This design was run with modified .lib files in place of the original ASAP7 PDK's. Gate delays, capacitances and power were changed (see the excerpt below), so these are not the results of the original ASAP7. The PDK's .lef, .gds and wire RC files are unchanged.

<file path="config.mk">
export PLATFORM = asap7
export DESIGN_NAME = mux_arb_n
export DESIGN_NICKNAME = d
export VERILOG_FILES = /design/src/rtl/mux_arb_n.sv
export SDC_FILE = /design/constraint.sdc
export NUM_CORES = 1
export LEC_CHECK = 0
export BC_NLDM_LIB_FILES = /design/modified/asap7sc7p5t_AO_RVT_FF_nldm_211120.lib /design/modified/asap7sc7p5t_INVBUF_RVT_FF_nldm_220122.lib /design/modified/asap7sc7p5t_OA_RVT_FF_nldm_211120.lib /design/modified/asap7sc7p5t_SIMPLE_RVT_FF_nldm_211120.lib /design/modified/asap7sc7p5t_SEQ_RVT_FF_nldm_220123.lib
export BUFFER_PORTS_ARGS = -buffer_cell BUFx2_ASAP7_75t_R
export CORE_MARGIN = 3
export CORE_UTILIZATION = 45
export CORNER = BC
export CTS_BUF_LIST = BUFx4_ASAP7_75t_R BUFx8_ASAP7_75t_R
export DETAILED_ROUTE_END_ITERATION = 10
export GPL_TIMING_DRIVEN = 0
export PLACE_DENSITY_LB_ADDON = 0.12
export REMOVE_ABC_BUFFERS = 1
export SKIP_LAST_GASP = 1
export SLEW_MARGIN = 20
export SYNTH_ARGS = -nofsm -noshare
export SYNTH_HDL_FRONTEND = slang
export SYNTH_SLANG_ARGS = --single-unit
</file>
<file path="constraint.sdc">
# times in ps, capacitances in fF
create_clock -name clk -period 490 [get_ports clk]
set_input_delay 73.5 -clock clk [delete_from_list [all_inputs] [get_ports clk]]
set_output_delay 73.5 -clock clk [all_outputs]
set_load 2 [all_outputs]
</file>
<file path="src/rtl/mux_arb_n.sv">
`default_nettype none
// ============================================================================
//  Module      : mux_arb_n
//  Description : N-channel mux/arbiter (fixed select or round-robin) feeding a
//                single registered output slot with valid/ready handshakes.
//  Revision    : 1.0 - initial release
// ============================================================================
module mux_arb_n #(
  parameter int WIDTH = 16,
  parameter int N     = 8,
  parameter int SELW  = 3
) (
  input  logic                 clk,
  input  logic                 rst,
  input  logic [N*WIDTH-1:0]   in_data,
  input  logic [N-1:0]         in_valid,
  output logic [N-1:0]         in_ready,
  input  logic                 mode,
  input  logic [SELW-1:0]      sel,
  output logic [WIDTH-1:0]     out_data,
  output logic [SELW-1:0]      out_chan,
  output logic                 out_valid,
  input  logic                 out_ready
);

  logic [WIDTH-1:0] out_data_q, out_data_d;
  logic [SELW-1:0]  out_chan_q, out_chan_d;
  logic             out_valid_q, out_valid_d;
  logic [SELW-1:0]  ptr_q, ptr_d;

  logic             w_load_en;
  logic             w_xfer;
  logic             w_fx_vld;
  logic             w_rr_vld;
  logic [SELW-1:0]  w_rr_idx;
  logic             w_gnt_vld;
  logic [SELW-1:0]  w_gnt_idx;
  logic [WIDTH-1:0] w_gnt_data;
  logic [SELW:0]    w_shamt;
  logic [N-1:0]     w_rot;

  assign w_load_en = !out_valid_q || out_ready;

  // Out-of-range sel (N not a power of two) never grants.
  assign w_fx_vld = (32'(sel) < 32'(N)) && in_valid[sel];

  // Rotate in_valid so bit 0 is channel ptr+1; ptr itself lands in bit N-1.
  assign w_shamt = {1'b0, ptr_q} + (SELW+1)'(1);
  assign w_rot   = N'({in_valid, in_valid} >> w_shamt);

  always_comb begin
    w_rr_vld = 1'b0;
    w_rr_idx = '0;
    for (int k = N - 1; k >= 0; k--) begin
      if (w_rot[k]) begin
        w_rr_vld = 1'b1;
        w_rr_idx = SELW'((int'(ptr_q) + 1 + k) % N);
      end
    end
  end

  assign w_gnt_vld = mode ? w_rr_vld : w_fx_vld;
  assign w_gnt_idx = mode ? w_rr_idx : sel;
  assign w_xfer    = w_gnt_vld && w_load_en && !rst;

  always_comb begin
    in_ready   = '0;
    w_gnt_data = '0;
    for (int i = 0; i < N; i++) begin
      if (w_gnt_idx == SELW'(i)) begin
        in_ready[i] = w_xfer;
        w_gnt_data  = in_data[i*WIDTH +: WIDTH];
      end
    end
  end

  always_comb begin
    out_data_d  = out_data_q;
    out_chan_d  = out_chan_q;
    out_valid_d = out_valid_q;
    ptr_d       = ptr_q;
    if (w_xfer) begin
      out_data_d  = w_gnt_data;
      out_chan_d  = w_gnt_idx;
      out_valid_d = 1'b1;
      if (mode) ptr_d = w_gnt_idx;
    end else if (out_ready) begin
      out_valid_d = 1'b0;
    end
  end

  always_ff @(posedge clk or posedge rst) begin
    if (rst) begin
      out_data_q  <= '0;
      out_chan_q  <= '0;
      out_valid_q <= 1'b0;
      ptr_q       <= SELW'(N - 1);
    end else begin
      out_data_q  <= out_data_d;
      out_chan_q  <= out_chan_d;
      out_valid_q <= out_valid_d;
      ptr_q       <= ptr_d;
    end
  end

  assign out_data  = out_data_q;
  assign out_chan  = out_chan_q;
  assign out_valid = out_valid_q;

endmodule
`default_nettype wire

</file>
<file path="asap7_excerpts/config.mk">
# From asap7/config.mk (excerpt)
# The design's config.mk overrides what is set with ?=.
export DONT_USE_CELLS          = *x1p*_ASAP7* *xp*_ASAP7*
export DONT_USE_CELLS          += SDF* ICG*
export IO_PLACER_H             ?= M4
export IO_PLACER_V             ?= M5
export PLACE_DENSITY ?= 0.60
export MIN_ROUTING_LAYER       ?= M2
export MIN_CLK_ROUTING_LAYER   ?= M4
export MAX_ROUTING_LAYER       ?= M7
</file>
<file path="asap7_excerpts/tech.lef">
# From asap7/lef/asap7_tech_1x_201209.lef (excerpt)
LAYER M2
  TYPE ROUTING ;
  DIRECTION HORIZONTAL ;
  WIDTH 0.018 ;
  PITCH 0.045 0.036 ;
END M2
LAYER M3
  TYPE ROUTING ;
  DIRECTION VERTICAL ;
  PITCH 0.036 ;
  WIDTH 0.018 ;
END M3
LAYER M4
  TYPE ROUTING ;
  DIRECTION HORIZONTAL ;
  PITCH 0.048 ;
  WIDTH 0.024 ;
END M4
LAYER M5
  TYPE ROUTING ;
  DIRECTION VERTICAL ;
  PITCH 0.048 ;
  WIDTH 0.024 ;
END M5
LAYER M6
  TYPE ROUTING ;
  DIRECTION HORIZONTAL ;
  PITCH 0.064 ;
  WIDTH 0.032 ;
END M6
LAYER M7
  TYPE ROUTING ;
  DIRECTION VERTICAL ;
  PITCH 0.064 ;
  WIDTH 0.032 ;
  TYPE ROUTING ;
  DIRECTION VERTICAL ;
END M7
# From asap7/lef/asap7sc7p5t_28_R_1x_220121a.lef (excerpt)
SITE asap7sc7p5t
  CLASS CORE ;
  SIZE 0.054 BY 0.270 ;
END asap7sc7p5t
</file>
<file path="asap7_excerpts/setRC.tcl">
# From asap7/setRC.tcl (excerpt)
# kohm/um and fF/um, for estimates until the routed wires are extracted.
set_layer_rc -layer M2 -resistance 4.62311E-02 -capacitance 1.84542E-01
set_layer_rc -layer M3 -resistance 3.63251E-02 -capacitance 1.53955E-01
set_layer_rc -layer M4 -resistance 2.03083E-02 -capacitance 1.89434E-01
set_layer_rc -layer M5 -resistance 1.93005E-02 -capacitance 1.71593E-01
set_layer_rc -layer M6 -resistance 1.18619E-02 -capacitance 1.76146E-01
set_layer_rc -layer M7 -resistance 1.25311E-02 -capacitance 1.47030E-01
set_wire_rc -signal -resistance 3.23151E-02 -capacitance 1.73323E-01
set_wire_rc -clock -resistance 5.13971E-02 -capacitance 1.44549E-01
</file>
<file path="asap7_excerpts/modified/cells.lib">
/* Modified .lib (not the original ASAP7 values) */
/* Excerpt of the modified library that the flow read. It holds, for a selection of cell families,
   the type with the most total area after synthesis of run 1. Some cells of the worst setup path
   after synthesis of run 1 are included. Some of that path's arcs have their delay table, with only
   the index points near the path's slews and loads. Of an arc's conditions, only those that set its
   delay on the path are kept. The other tables are samples, cut to their first index points. All
   files have the units and conditions of the first. Other cells, attributes and tables are omitted.
   */
/* /design/modified/asap7sc7p5t_AO_RVT_FF_nldm_211120.lib (modified) */
library (asap7sc7p5t_AO_RVT_FF_nldm_211120) {
  delay_model : table_lookup;
  capacitive_load_unit (1,ff);
  leakage_power_unit : "1pW";
  time_unit : "1ps";
  voltage_unit : "1V";
  nom_voltage : 0.77;
  lu_table_template (delay_template_7x7_x1) {
    variable_1 : input_net_transition;
    variable_2 : total_output_net_capacitance;
  }
  cell (AO21x1_ASAP7_75t_R) {
    area : 0.08748;
    leakage_power () {
      value : 97.598;
    }
    pin (Y) {
      direction : output;
      function : "(A1 * A2) + (B)";
      max_capacitance : 46.08;
    }
    pin (A1) {
      direction : input;
      capacitance : 0.74401;
      rise_capacitance : 0.74401;
      fall_capacitance : 0.733916;
    }
    pin (A2) {
      direction : input;
      capacitance : 0.761008;
      rise_capacitance : 0.761008;
      fall_capacitance : 0.760801;
    }
    pin (B) {
      direction : input;
      capacitance : 0.761356;
      rise_capacitance : 0.752182;
      fall_capacitance : 0.761356;
    }
  }
  cell (AO22x2_ASAP7_75t_R) {
    area : 0.1458;
    pin (Y) {
      direction : output;
      function : "(A1 * A2) + (B1 * B2)";
      max_capacitance : 92.16;
      timing () {
        related_pin : "A1";
        timing_sense : positive_unate;
        timing_type : combinational;
        when : "(A2 * !B1 * !B2)";
        cell_rise (delay_template_7x7_x1) {
          index_1 ("20, 40");
          index_2 ("1.44, 2.88, 5.76");
          values ( \
            "26.0028, 29.4004, 35.2308", \
            "29.9629, 33.4185, 39.2789" \
          );
        }
      }
    }
    pin (A1) {
      direction : input;
      capacitance : 0.687245;
      rise_capacitance : 0.687245;
      fall_capacitance : 0.686816;
    }
    pin (A2) {
      direction : input;
      capacitance : 0.746932;
      rise_capacitance : 0.738007;
      fall_capacitance : 0.746932;
    }
    pin (B1) {
      direction : input;
      capacitance : 0.731257;
      rise_capacitance : 0.731257;
      fall_capacitance : 0.722204;
    }
    pin (B2) {
      direction : input;
      capacitance : 0.778519;
      rise_capacitance : 0.778519;
      fall_capacitance : 0.778476;
    }
  }
}
/* /design/modified/asap7sc7p5t_INVBUF_RVT_FF_nldm_220122.lib (modified) */
library (asap7sc7p5t_INVBUF_RVT_FF_nldm_211120) {
  lu_table_template (delay_template_7x7_x1) {
    variable_1 : input_net_transition;
    variable_2 : total_output_net_capacitance;
  }
  cell (BUFx2_ASAP7_75t_R) {
    area : 0.0729;
    leakage_power () {
      value : 106.984;
    }
    pin (Y) {
      direction : output;
      function : "A";
      max_capacitance : 92.16;
    }
    pin (A) {
      direction : input;
      capacitance : 0.507797;
      rise_capacitance : 0.507797;
      fall_capacitance : 0.507501;
    }
  }
  cell (BUFx3_ASAP7_75t_R) {
    area : 0.08748;
    pin (Y) {
      direction : output;
      function : "A";
      max_capacitance : 92.16;
      timing () {
        related_pin : "A";
        timing_sense : positive_unate;
        timing_type : combinational;
        cell_rise (delay_template_7x7_x1) {
          index_1 ("40, 80");
          index_2 ("2.88, 5.76, 11.52");
          values ( \
            "29.7912, 33.9253, 41.4778", \
            "36.4596, 40.7051, 48.2864" \
          );
        }
      }
    }
    pin (A) {
      direction : input;
      capacitance : 0.610291;
      rise_capacitance : 0.610162;
      fall_capacitance : 0.610291;
    }
  }
  cell (INVx1_ASAP7_75t_R) {
    area : 0.04374;
    leakage_power () {
      value : 23.4837;
    }
    pin (Y) {
      direction : output;
      function : "!A";
      max_capacitance : 46.08;
      timing () {
        related_pin : "A";
        timing_sense : negative_unate;
        timing_type : combinational;
        cell_rise (delay_template_7x7_x1) {
          index_1 ("5, 10");
          index_2 ("0.72, 1.44, 2.88");
          values ( \
            "7.61913, 10.5162, 16.1891", \
            "9.78734, 12.9832, 18.6305" \
          );
        }
      }
    }
    pin (A) {
      direction : input;
      capacitance : 0.615344;
      rise_capacitance : 0.61531;
      fall_capacitance : 0.615344;
    }
  }
}
/* /design/modified/asap7sc7p5t_OA_RVT_FF_nldm_211120.lib (modified) */
library (asap7sc7p5t_OA_RVT_FF_nldm_211120) {
  lu_table_template (delay_template_7x7_x1) {
    variable_1 : input_net_transition;
    variable_2 : total_output_net_capacitance;
  }
  power_lut_template (power_template_7x7_x1) {
    variable_1 : input_transition_time;
    variable_2 : total_output_net_capacitance;
  }
  cell (OA21x2_ASAP7_75t_R) {
    area : 0.10206;
    leakage_power () {
      value : 108.922;
    }
    pin (Y) {
      direction : output;
      function : "(A1 * B) + (A2 * B)";
      max_capacitance : 92.16;
      timing () {
        related_pin : "A1";
        timing_sense : positive_unate;
        timing_type : combinational;
        cell_fall (delay_template_7x7_x1) {
          index_1 ("80, 160");
          index_2 ("1.44, 2.88");
          values ( \
            "47.5774, 51.99", \
            "60.2592, 65.0222" \
          );
        }
      }
      internal_power () {
        related_pin : "B";
        when : "(!A1 * A2)";
        rise_power (power_template_7x7_x1) {
          index_1 ("5, 10, 20");
          index_2 ("1.44, 2.88");
          values ( \
            "0.285219, 0.298418", \
            "0.277469, 0.289792", \
            "0.271221, 0.28004" \
          );
        }
      }
    }
    pin (A1) {
      direction : input;
      capacitance : 0.587439;
      rise_capacitance : 0.579614;
      fall_capacitance : 0.587439;
    }
    pin (A2) {
      direction : input;
      capacitance : 0.616065;
      rise_capacitance : 0.616065;
      fall_capacitance : 0.616;
    }
    pin (B) {
      direction : input;
      capacitance : 0.604505;
      rise_capacitance : 0.604505;
      fall_capacitance : 0.597789;
    }
  }
}
/* /design/modified/asap7sc7p5t_SIMPLE_RVT_FF_nldm_211120.lib (modified) */
library (asap7sc7p5t_SIMPLE_RVT_FF_nldm_250407) {
  lu_table_template (delay_template_7x7) {
    variable_1 : input_net_transition;
    variable_2 : total_output_net_capacitance;
  }
  power_lut_template (power_template_7x7) {
    variable_1 : input_transition_time;
    variable_2 : total_output_net_capacitance;
  }
  cell (AND2x2_ASAP7_75t_R) {
    area : 0.08748;
    pin (Y) {
      direction : output;
      function : "(A * B)";
      max_capacitance : 92.16;
      timing () {
        related_pin : "A";
        timing_sense : positive_unate;
        timing_type : combinational;
        cell_rise (delay_template_7x7) {
          index_1 ("5, 10, 20, 40");
          index_2 ("1.44, 2.88");
          values ( \
            "18.9111, 22.1493", \
            "20.1734, 23.4085", \
            "22.4261, 25.6784", \
            "25.6661, 28.9826" \
          );
        }
      }
    }
    pin (A) {
      direction : input;
      capacitance : 0.492008;
      rise_capacitance : 0.492008;
      fall_capacitance : 0.482185;
    }
    pin (B) {
      direction : input;
      capacitance : 0.502;
      rise_capacitance : 0.501241;
      fall_capacitance : 0.502;
    }
  }
  cell (AND3x1_ASAP7_75t_R) {
    area : 0.08748;
    cell_leakage_power : 90.92;
    leakage_power () {
      value : 90.92;
    }
    pin (Y) {
      direction : output;
      function : "(A * B * C)";
      max_capacitance : 46.08;
      internal_power () {
        related_pin : "C";
        rise_power (power_template_7x7) {
          index_1 ("5, 10");
          index_2 ("0.72, 1.44");
          values ( \
            "0.615612, 0.63233", \
            "0.59746, 0.613997" \
          );
        }
      }
    }
    pin (A) {
      direction : input;
      capacitance : 0.56839;
      rise_capacitance : 0.567607;
      fall_capacitance : 0.56839;
    }
    pin (B) {
      direction : input;
      capacitance : 0.532829;
      rise_capacitance : 0.532829;
      fall_capacitance : 0.52311;
    }
    pin (C) {
      direction : input;
      capacitance : 0.561513;
      rise_capacitance : 0.561513;
      fall_capacitance : 0.551126;
    }
  }
  cell (NAND2x1_ASAP7_75t_R) {
    area : 0.08748;
    cell_leakage_power : 103.692;
    leakage_power () {
      value : 103.692;
    }
    pin (Y) {
      direction : output;
      function : "(!A) + (!B)";
      max_capacitance : 46.08;
    }
    pin (A) {
      direction : input;
      capacitance : 1.06819;
      rise_capacitance : 1.06819;
      fall_capacitance : 1.03486;
    }
    pin (B) {
      direction : input;
      capacitance : 1.06974;
      rise_capacitance : 1.06815;
      fall_capacitance : 1.06974;
    }
  }
  cell (NAND2x2_ASAP7_75t_R) {
    area : 0.1458;
    pin (Y) {
      direction : output;
      function : "(!A) + (!B)";
      max_capacitance : 92.16;
      timing () {
        related_pin : "B";
        timing_sense : negative_unate;
        timing_type : combinational;
        cell_rise (delay_template_7x7) {
          index_1 ("10, 20, 40");
          index_2 ("2.88, 5.76");
          values ( \
            "17.1716, 24.0281", \
            "22.1698, 29.7848", \
            "29.2461, 39.2416" \
          );
        }
      }
    }
    pin (A) {
      direction : input;
      capacitance : 2.0781;
      rise_capacitance : 2.0781;
      fall_capacitance : 2.01583;
    }
    pin (B) {
      direction : input;
      capacitance : 2.19954;
      rise_capacitance : 2.19577;
      fall_capacitance : 2.19954;
    }
  }
  cell (NOR2x1_ASAP7_75t_R) {
    area : 0.08748;
    cell_leakage_power : 65.1395;
    leakage_power () {
      value : 65.1395;
    }
    pin (Y) {
      direction : output;
      function : "(!A * !B)";
      max_capacitance : 46.08;
      timing () {
        related_pin : "A";
        timing_sense : negative_unate;
        timing_type : combinational;
        cell_rise (delay_template_7x7) {
          index_1 ("5, 10, 20");
          index_2 ("0.72, 1.44");
          values ( \
            "10.9831, 14.041", \
            "12.9559, 16.1114", \
            "15.4975, 19.2597" \
          );
        }
      }
    }
    pin (A) {
      direction : input;
      capacitance : 0.969602;
      rise_capacitance : 0.936948;
      fall_capacitance : 0.969602;
    }
    pin (B) {
      direction : input;
      capacitance : 0.982729;
      rise_capacitance : 0.982729;
      fall_capacitance : 0.980985;
    }
  }
  cell (OR4x1_ASAP7_75t_R) {
    area : 0.10206;
    cell_leakage_power : 89.46;
    leakage_power () {
      value : 89.46;
    }
    pin (Y) {
      direction : output;
      function : "(A) + (B) + (C) + (D)";
      max_capacitance : 46.08;
      timing () {
        related_pin : "A";
        timing_sense : positive_unate;
        timing_type : combinational;
        cell_rise (delay_template_7x7) {
          index_1 ("5, 10, 20");
          index_2 ("0.72, 1.44, 2.88");
          values ( \
            "9.46495, 11.4192, 15.0843", \
            "10.8173, 12.7739, 16.4497", \
            "12.6815, 14.6772, 18.3842" \
          );
        }
      }
    }
    pin (A) {
      direction : input;
      capacitance : 0.788316;
      rise_capacitance : 0.788316;
      fall_capacitance : 0.786456;
    }
    pin (B) {
      direction : input;
      capacitance : 0.736374;
      rise_capacitance : 0.722573;
      fall_capacitance : 0.736374;
    }
    pin (C) {
      direction : input;
      capacitance : 0.734801;
      rise_capacitance : 0.719599;
      fall_capacitance : 0.734801;
    }
    pin (D) {
      direction : input;
      capacitance : 0.756532;
      rise_capacitance : 0.740004;
      fall_capacitance : 0.756532;
    }
  }
  cell (TIEHIx1_ASAP7_75t_R) {
    area : 0.04374;
    cell_leakage_power : 1.02917;
    leakage_power () {
      value : 1.02917;
    }
    pin (H) {
      direction : output;
      function : "1";
    }
  }
  cell (XNOR2x2_ASAP7_75t_R) {
    area : 0.16038;
    cell_leakage_power : 213.024;
    leakage_power () {
      value : 213.024;
    }
    pin (Y) {
      direction : output;
      function : "(A * B) + (!A * !B)";
      max_capacitance : 92.16;
      timing () {
        related_pin : "A";
        timing_sense : non_unate;
        timing_type : combinational;
        cell_rise (delay_template_7x7) {
          index_1 ("5, 10");
          index_2 ("1.44, 2.88");
          values ( \
            "36.2868, 40.2547", \
            "38.3087, 42.2861" \
          );
        }
      }
    }
    pin (A) {
      direction : input;
      capacitance : 1.13635;
      rise_capacitance : 1.12962;
      fall_capacitance : 1.13635;
    }
    pin (B) {
      direction : input;
      capacitance : 1.06506;
      rise_capacitance : 1.06506;
      fall_capacitance : 0.964128;
    }
  }
}
/* /design/modified/asap7sc7p5t_SEQ_RVT_FF_nldm_220123.lib (modified) */
library (asap7sc7p5t_SEQ_RVT_FF_nldm_220123) {
  lu_table_template (delay_template_7x7) {
    variable_1 : input_net_transition;
    variable_2 : total_output_net_capacitance;
  }
  power_lut_template (passive_power_template_7x1) {
    variable_1 : input_transition_time;
  }
  cell (DFFASRHQNx1_ASAP7_75t_R) {
    area : 0.37908;
    leakage_power () {
      value : 131.563;
    }
    pin (QN) {
      direction : output;
      function : "IQN";
      max_capacitance : 46.08;
      timing () {
        related_pin : "CLK";
        timing_sense : non_unate;
        timing_type : rising_edge;
        cell_fall (delay_template_7x7) {
          index_1 ("5, 10");
          index_2 ("0.72, 1.44");
          values ( \
            "55.1488, 61.0655", \
            "57.4624, 63.3866" \
          );
        }
      }
    }
    pin (CLK) {
      direction : input;
      capacitance : 0.588688;
      rise_capacitance : 0.588688;
      fall_capacitance : 0.588461;
      internal_power () {
        when : "(!D * !RESETN * !SETN * !QN)";
        rise_power (passive_power_template_7x1) {
          index_1 ("5, 10, 20");
          values ( \
            "0.47499, 0.468117, 0.46146" \
          );
        }
      }
    }
    pin (D) {
      direction : input;
      capacitance : 0.729412;
      rise_capacitance : 0.729412;
      fall_capacitance : 0.725998;
    }
    pin (RESETN) {
      direction : input;
      capacitance : 0.939404;
      rise_capacitance : 0.939404;
      fall_capacitance : 0.936355;
    }
    pin (SETN) {
      direction : input;
      capacitance : 1.36242;
      rise_capacitance : 1.35967;
      fall_capacitance : 1.36242;
    }
    ff (IQN,IQNN) {
      clear : "!SETN";
      clocked_on : "CLK";
      next_state : "!D";
      preset : "!RESETN";
    }
  }
}
</file>
# results with the modified .lib
# ---- After elaboration in Yosys (flattened, before gate mapping)
# Cells that the tools add are included.
dict set report word_totals {
  register_bits 23
  latch_bits 0
  ram_bits 0
  romBits 0
  input_bits 143
  output_inout_bits 28
  wordCells 68
  memories 0
}
dict set report op_classes {
  add_sub_neg 9
  mul 0
  n_div 0
  magnitude_cmp 1
  eq_ne 7
  shifts 1
  n_mux 38
  bitwise_logic 0
  n_reduce_logical 8
}
# cell count
set ops {}
lappend ops {{$mux 16} 8}
lappend ops {{$mux 3} 9}
lappend ops {{$mux 1} 20}
lappend ops {{$shr 16x4->8} 1}
lappend ops {{$add 3x3->3 const B} 4}
lappend ops {{$eq 3x3->1 const B} 4}
lappend ops {{$add 3x1->3 const B} 2}
lappend ops {{$add 3x2->3 const B} 2}
lappend ops {{$eq 3x2->1 const B} 2}
lappend ops {{$add 3x1->4 const B} 1}
lappend ops {{$lt 3x4->1 const B} 1}
lappend ops {{$bmux 1 s3} 1}
lappend ops {{$eq 3x1->1 const B} 1}
lappend ops {{$logic_not 3->1} 1}
lappend ops {{$logic_and 1x1->1} 2}
lappend ops {{$logic_not 1->1} 2}
lappend ops {{$reduce_and 2->1} 1}
lappend ops {{$reduce_bool 2->1} 1}
lappend ops {{$logic_or 1x1->1} 1}

# ---- Longest topological paths before layout
# Gate-level depths: netlist of run 1.
dict set report depth {
  depth_word 20
  ltp_mapped 14
}

# ---- Worst setup path before layout of run 1
# OpenSTA, ideal clock, no wires.
dict set report synth_path {
  path_kind {register to output}
  start {register ptr_q[1]}
  end {output port in_ready[4]}
  arrival_ps 445.4
  required_ps 416.5
  slack_ps -28.9
  path_stages_with_launch 14
  path_buffers 4
  path_cell_list {DFFASRHQNx1 BUFx6f BUFx12f NAND2x2 OA21x2 AO22x2 AOI221x1 OA21x2 OA31x2 BUFx6f NAND2x2 BUFx3 AND2x2 AND2x2}
}
dict set report synth_between {
  elab_chain_len 14
  word_cells_on_any_way 32
  classes_between {9 x add/sub; 1 x eq/ne; 1 x shift; 19 x mux; 2 x reduce/logical}
}
# element line
set synth_rtl {}
lappend synth_rtl {{start, declared} 29} ;# logic [SELW-1:0] ptr_q, ptr_d;
lappend synth_rtl {{start signal, assigned} 97} ;# ptr_q <= SELW'(N - 1);
lappend synth_rtl {{start signal, assigned} 102} ;# ptr_q <= ptr_d;
lappend synth_rtl {{parallel branches: the longest is 13 deep, another holds $add 3x1->4} n/a}
lappend synth_rtl {{$mux 1 *} 70} ;# if (w_gnt_idx == SELW'(i)) begin
lappend synth_rtl {{end, declared} 17} ;# output logic [N-1:0] in_ready,
# Mark *: on every way between the ends.

# ---- Final worst setup path of run 1
dict set report layout_path {
  start {register ptr_q[1]}
  end {output port in_ready[0]}
}
dict set report layout_between {
  elab_chain_len 14
  word_cells_on_any_way 32
  classes_between {9 x add/sub; 1 x shift; 19 x mux; 3 x reduce/logical}
}
# element line
set layout_rtl {}
lappend layout_rtl {{$add 3x1->4} 48} ;# assign w_shamt = {1'b0, ptr_q} + (SELW+1)'(1);
lappend layout_rtl {{$shr 16x4->8} 49} ;# assign w_rot = N'({in_valid, in_valid} >> w_shamt);
lappend layout_rtl {{$mux 1 (8 in a row)} 55} ;# if (w_rot[k]) begin
lappend layout_rtl {{$mux 1} 62} ;# assign w_gnt_vld = mode ? w_rr_vld : w_fx_vld;
lappend layout_rtl {{$logic_and 1x1->1 (2 in a row)} 64} ;# assign w_xfer = w_gnt_vld && w_load_en && !rst;
lappend layout_rtl {{$mux 1 *} 70}
# Every way passes the cells marked *; elsewhere a longest branch is shown, timed or not.

# ---- The excerpt's cells in the synthesized netlist of run 1
# cell count total_area_um2
set synth_cells_by_type {}
lappend synth_cells_by_type {DFFASRHQNx1 23 8.719}
lappend synth_cells_by_type {AND3x1 55 4.811}
lappend synth_cells_by_type {OA21x2 42 4.287}
lappend synth_cells_by_type {AO21x1 30 2.624}
lappend synth_cells_by_type {NAND2x1 30 2.624}
lappend synth_cells_by_type {AND2x2 26 2.274}
lappend synth_cells_by_type {INVx1 41 1.793}
lappend synth_cells_by_type {BUFx2 24 1.750}
lappend synth_cells_by_type {OR4x1 16 1.633}
lappend synth_cells_by_type {NOR2x1 18 1.575}
lappend synth_cells_by_type {BUFx3 15 1.312}
lappend synth_cells_by_type {NAND2x2 4 0.583}
lappend synth_cells_by_type {XNOR2x2 2 0.321}
lappend synth_cells_by_type {AO22x2 2 0.292}
lappend synth_cells_by_type {TIEHIx1 1 0.044}
lappend synth_cells_by_type {{types not in the excerpt (28)} 177 24.188}
lappend synth_cells_by_type {total 506 58.830}

# ---- Cell delays on the worst setup path before layout of run 1
# OpenSTA, ideal clock, no wires.
dict set report synth_path_start {
  path_kind {register to output}
  launch_clk_at_ps 0.0
}
# cell pins edges in_slew_ps output_load_fF cell_delay_ps t_out_ps
set synth_arcs {}
lappend synth_arcs {DFFASRHQNx1 {CLK -> QN} {rise -> fall} 0.0 1.17 56.5 56.5}
lappend synth_arcs {BUFx6f {A -> Y} {fall -> fall} 26.1 9.10 29.7 86.2}
lappend synth_arcs {BUFx12f {A -> Y} {fall -> fall} 16.5 9.56 23.9 110.1}
lappend synth_arcs {NAND2x2 {A -> Y} {fall -> rise} 12.1 1.43 17.0 127.2}
lappend synth_arcs {OA21x2 {B -> Y} {rise -> rise} 18.4 3.56 36.4 163.6}
lappend synth_arcs {AO22x2 {A1 -> Y} {rise -> rise} 24.6 1.78 27.7 191.3}
lappend synth_arcs {AOI221x1 {C -> Y} {rise -> fall} 13.8 5.86 38.6 229.9}
lappend synth_arcs {OA21x2 {A1 -> Y} {fall -> fall} 89.3 1.67 49.8 279.7}
lappend synth_arcs {OA31x2 {A2 -> Y} {fall -> fall} 17.3 1.67 32.8 312.5}
lappend synth_arcs {BUFx6f {A -> Y} {fall -> fall} 16.8 7.25 25.1 337.6}
lappend synth_arcs {NAND2x2 {B -> Y} {fall -> rise} 13.8 5.58 25.8 363.4}
lappend synth_arcs {BUFx3 {A -> Y} {rise -> rise} 40.9 7.28 36.1 399.4}
lappend synth_arcs {AND2x2 {B -> Y} {rise -> rise} 25.9 1.06 24.6 424.0}
lappend synth_arcs {AND2x2 {A -> Y} {rise -> rise} 10.1 2.00 21.4 445.4}
dict set report synth_capture {
  arrival_ps 445.4
  required_ps 416.5
  slack_ps -28.9
}

# results with the modified .lib
==> results of run 1 <==
==> layer usage <==
layer	global-route usage (%)	routed length, µm	up-vias
M7	0	0	-
M3	18.0	1140	696
M6	0	0	0
M2	19.6	767	3557
M1	-	-	2440
M5	5.48	247	4
M4	4.31	461	165
==> power breakdown <==
group | internal (µW) | total, µW | switching, µW
clock | 16.0 | 42.1 | 26.1
combinational | 1170 | 2060 | 894
sequential | 176 | 199 | 23.2
total | 1360 | 2310 | 943
==> Yosys cell counts (2+ instances only) <==
cell type | count | share of area, %
AO21x1 | 30 | 4.5
AO222x2 | 3 | 0.89
OAI21x1 | 10 | 2.0
AOI221x1 | 3 | 1.0
AOI211x1 | 6 | 1.8
OA22x2 | 2 | 0.50
AND2x2 | 26 | 3.9
AOI22x1 | 3 | 0.74
OA221x2 | 3 | 1.2
OR4x1 | 16 | 2.8
OR2x2 | 10 | 1.5
OA31x2 | 19 | 7.1
BUFx4f | 3 | 0.59
INVx1 | 41 | 3.0
AO22x1 | 7 | 1.6
AO31x2 | 3 | 1.2
AO211x2 | 2 | 0.79
DFFASRHQNx1 | 23 | 15
AND3x1 | 55 | 8.2
NAND2x1 | 30 | 4.5
AND4x1 | 31 | 5.4
XNOR2x2 | 2 | 0.55
XOR2x2 | 2 | 0.55
NAND2x2 | 4 | 0.99
BUFx6f | 5 | 1.2
NOR2x1 | 18 | 2.7
OR3x1 | 13 | 1.9
AO221x1 | 11 | 2.7
AO32x1 | 9 | 1.8
OA21x2 | 42 | 7.3
AO22x2 | 2 | 0.50
BUFx3 | 15 | 2.2
AOI21x1 | 2 | 0.40
OA211x2 | 23 | 4.6
BUFx2 | 24 | 3.0
==> per-stage QoR <==
step	std cells	TNS (ps)	worst slack (ps)
after detailed placement	740	-7722	-336
after global routing	858	-2495	-134
after global placement	732	-9773	-393
final	858	-2267	-126
after floorplan	480	-6844	-277
after CTS	837	-1851	-120
==> kinds of logic (layout without fill, tap and decap cells) <==
group / Yosys count / after routing / synth area share [%]
AND/OR/NAND/NOR: 207 / 218 / 32.7
AO/OA/AOI/OAI: 181 / 183 / 40.7
buffers and inverters: 90 / 325 / 10.6
flip-flops: 23 / 23 / 14.8
XOR/XNOR: 4 / 4 / 1.09
other: 1 / 23 / 0.0743
==> sequential cells by signal, summed over array words and instances, names as in the netlist <==
signal,flops
out_data,16
out_valid,1
ptr_q,3
out_chan,3
==> what timing repair did <==
item	CTS	global route
pin swaps	50	40
gates cloned	14	1
endpoints found under the setup margin	30	30
gates resized for setup	83	24
setup buffers	79	23
==> worst max-delay path: cells and delay by family (launching register included) <==
family	cells	cell delay, ps
AOI/OAI and AO/OA	5	206
buffers and inverters	5	116
DFF	1	77
and+or+nand+nor	4	77
==> layout make-up <==
type                    count  area [µm²]
multi-input cells         405        47.7
fillers                   683        38.8
repair buffers            279        25.3
flip-flops and latches     23        8.72
well taps                  82        2.39
inverters                  42        1.92
tie cells                  23        1.01
clock buffers               3       0.306
clock inverters             1      0.0437
==> worst max-delay path by stage <==
stage / slack, ps / cells after the start / endpoint / from
after detailed placement: -336 / 10 / in_ready[1] / ptr_q[2]$_DFFE_PP1P_
after global placement: -393 / 10 / in_ready[1] / ptr_q[1]$_DFFE_PP1P_
after floorplan: -277 / 9 / in_ready[1] / ptr_q[1]$_DFFE_PP1P_
final: -126 / 14 / in_ready[0] / ptr_q[1]$_DFFE_PP1P_
after global routing: -134 / 14 / in_ready[4] / ptr_q[1]$_DFFE_PP1P_
after CTS: -120 / 13 / in_ready[0] / ptr_q[1]$_DFFE_PP1P_
==> cells in the final DEF (no fill, tap or decap), types with 3 or more instances in the layout <==
master / synthesis / routed
TIEHIx1: 1 / 23
OA221x2: 3 / 4
DFFASRHQNx1: 23 / 23
BUFx4: 0 / 4
AO31x2: 3 / 3
BUFx2: 24 / 163
BUFx12f: 1 / 7
AO22x1: 7 / 6
OA31x2: 19 / 19
AND2x4: 1 / 9
AOI22x1: 3 / 3
NAND2x2: 4 / 16
AND3x4: 0 / 4
OR2x2: 10 / 10
AO221x1: 11 / 10
NOR2x1: 18 / 11
AO32x1: 9 / 8
AND4x1: 31 / 31
OA211x2: 23 / 23
AO222x2: 3 / 3
AO22x2: 2 / 3
AND2x2: 26 / 19
OR3x1: 13 / 13
AND3x1: 55 / 51
AOI211x1: 6 / 6
OR4x1: 16 / 16
AO21x1: 30 / 28
NOR2x2: 0 / 7
BUFx6f: 5 / 33
AOI221x1: 3 / 3
NAND2x1: 30 / 24
BUFx3: 15 / 73
OA21x2: 42 / 43
OAI21x1: 10 / 10
INVx1: 41 / 40
==> results_dict.tcl, run 1 <==
set metrics [dict create \
    avgRoutedWirePerCell_um 3.05 \
    cp_slowest_stage_delay_ps 77 \
    drive_above_1_share_pct 60.1 \
    final_cell_area_um2 87.3 \
    cts_root_buf "BUFx4" \
    rsz0062_at_grt "true" \
    grt_pass1_vias 6111 \
    place_area_um2 71.3 \
    nNetsFinal 920 \
    p_per_area_mw_per_mm2 26400 \
    ys.warnings.count 1 \
    p_leak_uw 0.0689 \
    worst_pin_slew_ps 104 \
    cp_max_fo 6 \
    path_cells "BUFx6f, BUFx12f, NAND2x2, OA211x2, OA21x2, OA21x2, OR3x1, OA211x2, OAI21x1, BUFx6f, BUFx12f, AND3x4, AND2x4, BUFx6f" \
    synthToLayoutAreaGrowth_pct 48.5 \
    hpwl_um 1730 \
    synth.distinct_cells 43 \
    reg2reg_depth 16 \
    hold_slack_ps 5.11 \
    vdd_drop_max_mv 6.41 \
    routed_wl_um 2620 \
    ioPinCount 171 \
    first_iter_violations 153 \
    hp-class "in -> async" \
    syn_area_um2 58.8 \
    max_clock_freq_mhz 1620 \
    crit_path_frequent_cell "BUFx6f" \
    cts_max_level 1 \
    vias 6862 \
    yosysSeqAreaShare_pct 14.8 \
    power_uw 2310 \
    syn_inst 506 \
    clk_pin_slew_ps 29 \
    die_h_um 17.4 \
    gp_congestion 0.565 \
    cts_tree "built" \
    drc_errors 0 \
    grt_pass1_wl_um 3640 \
    timing.rr.end "out_data[11]$_DFFE_PP0P_" \
    cap_violations 0 \
    crit_slowest_cell "DFFASRHQNx1" \
    crit_path_start_kind "flip-flop" \
    syn_area_per_cell_um2 0.116 \
    die-area_um2 304 \
    synth_top_flop_cell "DFFASRHQNx1" \
    worst_clock_skew_ps 3.04 \
    finalSetupViolCount 28 \
    arrival_ps 543 \
    crit_path_end_kind "output pin" \
    fp.dieW_um 17.4 \
    reg2reg_setup_slack_ps -79 \
    setup_ws_ps -126 \
    slew_viol_final 0 \
    period_share_pct 126 \
    crit_type "reg -> out" \
    drt_pass1_iterations 4 \
    utilization_pct 69.2 \
    r2r_start "ptr_q[1]$_DFFE_PP1P_" \
    numCtsBuffers 3 \
    grt_use_total_pct 9.65 \
    n_antenna_cell 0 \
    num_rows 41 \
    grt_max_degree 24 \
    ys_ff_latch 23 \
    overflow 0 \
    cts.sinks 23 \
    insertion_delay_ps 59 \
    placement.io_buffers 170 \
    slew-limit-headroom_pct 67.5 \
    fin_crit_ps 616 \
    violations "setup timing" \
    ant_nets 0 \
    cp.required_ps 417 \
    async_flop_share_pct 100 \
    cts_buffer_depth 2 \
    hold_buffers 0 \
    hold_viol 0 \
    viasPerCell 8.00 \
    start_util_pct 46.6 \
    core_area_um2 126 \
    status "complete, but fails checks" \
]
Power figures use the tool's default switching activity.
==> inputs of run 2 (changes only) <==
- BUFFER_PORTS_ARGS: -buffer_cell BUFx2_ASAP7_75t_R -> -buffer_cell BUFx4_ASAP7_75t_R
# results with the modified .lib
==> run 2 against run 1 <==
Against the previous run: the run still ends with setup timing unresolved; combinational power about the same; register-to-register slack worse by 22 ps; count of clock-buffer cells in the layout unchanged; clock skew up 1.4 ps; worst hold slack better by 4.3 ps; global-route usage rose by 0.17 points; first-iteration DRC count grew 35%; power decreased by 1.6%; critical path depth is the same; largest power group unchanged.
==> results_dict.tcl, run 2 (synthesized netlist as in run 1, its figures left out) <==
set metrics [dict create \
    ant_nets 0 \
    start_util_pct 46.6 \
    hp-class "in -> async" \
    cp-startpoint "ptr_q[1]$_DFFE_PP1P_" \
    final_common_cell "BUFx4" \
    hpwl_um 1750 \
    slew_viol_final 0 \
    clk_pin_slew_ps 29 \
    fin_tns_setup_ps -2519 \
    finalSetupViolCount 27 \
    cts_tree "built" \
    largest_reg_flops 16 \
    arrival_ps 545 \
    synthToLayoutAreaGrowth_pct 53.7 \
    slew-limit-headroom_pct 70.5 \
    crit_path_end_kind "output pin" \
    p_per_area_mw_per_mm2 25100 \
    gp_congestion 0.566 \
    grt_pass1_vias 6065 \
    drc_errors 0 \
    cts_max_level 1 \
    max_clock_freq_mhz 1620 \
    timing.rr.end "out_data[14]$_DFFE_PP0P_" \
    drive_above_1_share_pct 58.5 \
    p_leak_uw 0.0744 \
    r2r_start "ptr_q[1]$_DFFE_PP1P_" \
    layout_common_cells "BUFx4, BUFx3, AND3x1" \
    endpoint "in_ready[0]" \
    routed_wl_um 2630 \
    place_inst 741 \
    die_h_um 17.4 \
    period_share_pct 126 \
    hold_viol 0 \
    avgRoutedWirePerCell_um 3.10 \
    worst_pin_slew_ps 94.4 \
    cp.required_ps 417 \
    rsz0062_at_grt "true" \
    cts_root_buf "BUFx4" \
    drt_pass1_iterations 4 \
    nNetsFinal 908 \
    die-area_um2 304 \
    cp_max_fo 6 \
    numCtsBuffers 3 \
    cts_buffer_depth 2 \
    fp.dieW_um 17.4 \
    num_rows 41 \
    insertion_delay_ps 62 \
    grt_use_total_pct 9.82 \
    reg2reg_setup_slack_ps -101 \
    cap_violations 0 \
    placement.io_buffers 170 \
    status "complete, but fails checks" \
    worst_clock_skew_ps 4.48 \
    first_iter_violations 207 \
    grt_max_degree 20 \
    vdd_drop_max_mv 6.26 \
    final_cells 846 \
    viasPerCell 8.07 \
    crit_path_start_kind "flip-flop" \
    crit_type "reg -> out" \
    setup_ws_ps -129 \
    cts.sinks 23 \
    vias 6823 \
    preCtsSetupSlack_ps -337 \
    reg2reg_depth 17 \
    grt_pass1_wl_um 3670 \
    core_area_um2 126 \
    fin_crit_ps 619 \
    violations "setup timing" \
    overflow 0 \
    ioPinCount 171 \
    n_antenna_cell 0 \
    hold_slack_ps 9.44 \
]
run 2: power breakdown:
part	total (µW)	internal (µW)	switching (µW)
Combinational	2030	1150	878
Clock	43.2	16.0	27.3
Sequential	199	176	22.9
run 2: how the worst min path moves through the flow:
stage	depth (start not counted)	to	slack [ps]
CTS	2	out_valid$_DFFE_PP0P_	11
finish	2	out_valid$_DFFE_PP0P_	9
floorplan	1	out_valid$_DFFE_PP0P_	63
global placement	1	out_valid$_DFFE_PP0P_	66
detailed placement	1	out_valid$_DFFE_PP0P_	66
global route	2	out_valid$_DFFE_PP0P_	8
run 2: stage by stage:
| step | total power (µW) | instance area, µm² | util, % |
|---|---|---|---|
| floorplan | 1440 | 55.4 | - |
| global placement | 1690 | 75.1 | 59.6 |
| detailed placement | 1700 | 76.4 | 60.6 |
| CTS | 2180 | 88.8 | 70.4 |
| global route | 2320 | 90.4 | 71.7 |
| finish | 2270 | 90.4 | 71.7 |
run 2: worst max-delay path, cell delays in order (launching register included):
cell	delay [ps]
DFFASRHQNx1	78
BUFx6f	34
BUFx12f	25
NAND2x2	16
OA21x2	36
AO22x2	27
AOI221x1	36
BUFx3	40
AO211x2	25
AO221x2	43
NAND2x2	31
BUFx6f	27
AND3x4	26
AND2x4	18
BUFx6f	17
run 2: layer usage:
metal  vias to the layer above  routed length (µm)  share of wire (%)  GRT usage [%]
M7                           -                   0                  0              0
M3                         704                1110                 42           17.9
M6                           0                   0                  0              0
M4                         170                 454                 17           4.60
M2                        3529                 791                 30           19.9
M5                           2                 264                 10           5.90
M1                        2418                   -                  -              -
run 2: layout make-up:
type                    count  area, µm²
well taps                  82       2.39
flip-flops and latches     23       8.72
clock buffers               3      0.306
repair buffers            265       28.5
clock inverters             1     0.0437
inverters                  42       1.91
tie cells                  23       1.01
multi-input cells         407       47.5
fillers                   661       35.7
run 2: what timing repair did:
| action | CTS | global route |
|---|---|---|
| pin swaps | 71 | 39 |
| endpoints found under the setup margin | 30 | 30 |
| endpoints found under the hold margin | 0 | 0 |
| cloned | 17 | 0 |
| hold buffers | 0 | 0 |
| setup buffers | 74 | 13 |
| resized for setup | 74 | 15 |
==> inputs of run 3 (changes only) <==
- CELL_PAD_IN_SITES_DETAIL_PLACEMENT: not set -> 1
- CELL_PAD_IN_SITES_GLOBAL_PLACEMENT: not set -> 1
- CORE_UTILIZATION: 45 -> 35
# results with the modified .lib
==> run 3 against run 2 <==
Against the previous run: the run still ends with setup timing unresolved; setup slack got worse by 28 ps; clock power grew 2%; die area is 18% higher; count of clock-buffer cells in the layout did not move; sequential share of layout area fell by 0.20 points; global-route usage is 1.1 points lower; final area rose by 2.1%; clock skew fell by 1.1 ps; power rose by 4.9%; wire length grew 11%; sequential power about the same; register-to-register slack worse by 15 ps; largest cell class unchanged.
==> results_dict.tcl, run 3 (synthesized netlist as in run 1, its figures left out) <==
set metrics [dict create \
    drt_pass1_iterations 4 \
    fin_crit_ps 647 \
    cts.sinks 23 \
    max_clock_freq_mhz 1550 \
    cts_max_level 1 \
    hold_slack_ps 23.6 \
    cp_max_fo 8 \
    largest_reg_flops 16 \
    drc_errors 0 \
    final_common_cell "BUFx4" \
    finalSetupViolCount 30 \
    slew-limit-headroom_pct 50.0 \
    cts_root_buf "BUFx4" \
    p_leak_uw 0.0764 \
    ant_nets 0 \
    placement.io_buffers 170 \
    cp.required_ps 417 \
    preCtsSetupSlack_ps -355 \
    overflow 0 \
    routed_wl_um 2900 \
    nNetsFinal 920 \
    die-area_um2 360 \
    violations "setup timing" \
    insertion_delay_ps 60 \
    first_iter_violations 139 \
    power_uw 2380 \
    crit_path_start_kind "flip-flop" \
    viasPerCell 7.83 \
    rsz0062_at_grt "true" \
    num_rows 47 \
    place_area_um2 76.6 \
    core_area_um2 164 \
    path_cells "BUFx6f, BUFx12f, BUFx12f, BUFx12f, NAND2x2, OA211x2, BUFx3, NOR2x1, OA211x2, OR5x1, AO221x2, NAND2x2, BUFx6f, AND2x4, AND2x4, BUFx6f" \
    grt_use_total_pct 8.68 \
    worst_clock_skew_ps 3.35 \
    status "complete, but fails checks" \
    cts_buffer_depth 2 \
    start_util_pct 35.9 \
    hpwl_um 1960 \
    avgRoutedWirePerCell_um 3.33 \
    cp_slowest_stage_delay_ps 76 \
    vdd_drop_max_mv 5.28 \
    cts_tree "built" \
    n_antenna_cell 0 \
    ioPinCount 171 \
    arrival_ps 573 \
    fp.dieW_um 19.0 \
    final_cell_area_um2 92.3 \
    cap_violations 0 \
    grt_pass1_wl_um 3860 \
    crit_slowest_cell "DFFASRHQNx1" \
    hp-class "in -> reg" \
    numCtsBuffers 3 \
    crit_type "reg -> out" \
    synthToLayoutAreaGrowth_pct 56.8 \
    worst_pin_slew_ps 160 \
    slew_viol_final 0 \
    grt_pass1_vias 6085 \
    clk_pin_slew_ps 32 \
    crit_path_end_kind "output pin" \
    period_share_pct 132 \
    fillerInstances 1235 \
    layout_common_cells "BUFx4, BUFx3, AND3x1" \
    p_per_area_mw_per_mm2 25800 \
    gp_congestion 0.558 \
    setup_ws_ps -157 \
    die_h_um 19.0 \
    hold_viol 0 \
    drive_above_1_share_pct 59.7 \
    grt_max_degree 24 \
    vias 6813 \
]
-- run 3: changes by cell type in the layout (fill, tap and decap cells not counted), moves of 2 or more --
| cell | change |
|---|---|
| BUFx3 | +14 |
| NAND2x2 | -5 |
| AND2x2 | -3 |
| BUFx12f | +3 |
| NOR2x1 | -3 |
| NOR2x2 | +3 |
| AND2x4 | +2 |
| BUFx6f | -2 |
| NAND2x1 | +2 |
-- run 3: final timing paths --
check / from / end / slack [ps] / cells past startpoint
worst min register to register: out_valid$_DFFE_PP0P_ / out_valid$_DFFE_PP0P_ / 67 / 1
min in group asynchronous: rst / out_valid$_DFFE_PP0P_ / 38 / 2
max in group asynchronous: rst / ptr_q[0]$_DFFE_PP1P_ / 361 / 2
worst max-delay path: ptr_q[1]$_DFFE_PP1P_ / in_ready[4] / -157 / 16
worst min-delay path: out_ready / out_valid$_DFFE_PP0P_ / 24 / 2
worst max register to register: ptr_q[1]$_DFFE_PP1P_ / out_data[11]$_DFFE_PP0P_ / -117 / 19
-- run 3: area by class of cell --
type                    instances  area (µm²)  share of cell area (%)
well taps                      94        2.74                    2.97
tie cells                      23        1.01                    1.09
flip-flops and latches         23        8.72                    9.45
multi-input cells             404        47.3                    51.3
clock inverters                 1      0.0437                  0.0474
inverters                      42        1.92                    2.09
repair buffers                280        30.2                    32.7
clock buffers                   3       0.306                   0.332
-- run 3: power breakdown --
part	internal, µW	switching, µW	total, µW
Combinational	1240	900	2140
Sequential	177	22.9	199
Clock	16.0	27.9	43.9
-- run 3: per-layer routing --
layer  vias to the layer above  wire (µm)  GRT usage, %
M7                           -          0             0
M6                           0          0             0
M5                           0        260          4.79
M4                         122        336          3.48
M3                         509       1350          17.3
M2                        3743        956          16.7
M1                        2439          -             -
-- run 3: what timing repair did --
action	4_1_cts	5_1_grt
setup endpoints to repair	30	29
gates resized for setup	55	38
pin swaps	52	55
gates cloned	10	4
hold buffers	0	0
setup buffers	63	40
-- run 3: stage by stage --
stage	utilization, %	std cells	setup TNS, ps
4_1_cts	52.7	828	-3209
3_5_place_dp	46.8	752	-8168
2_1_floorplan	-	480	-6844
5_1_grt	56.3	870	-3531
3_3_place_gp	46.1	744	-10047
6_report	56.3	870	-3159
-- run 3: worst max-delay path, delay by kind of cell, from the launching register on --
family / cells / cell delay, ps
buf+inv: 7 / 158
compound gates: 3 / 139
flops: 1 / 76
simple gates: 6 / 133
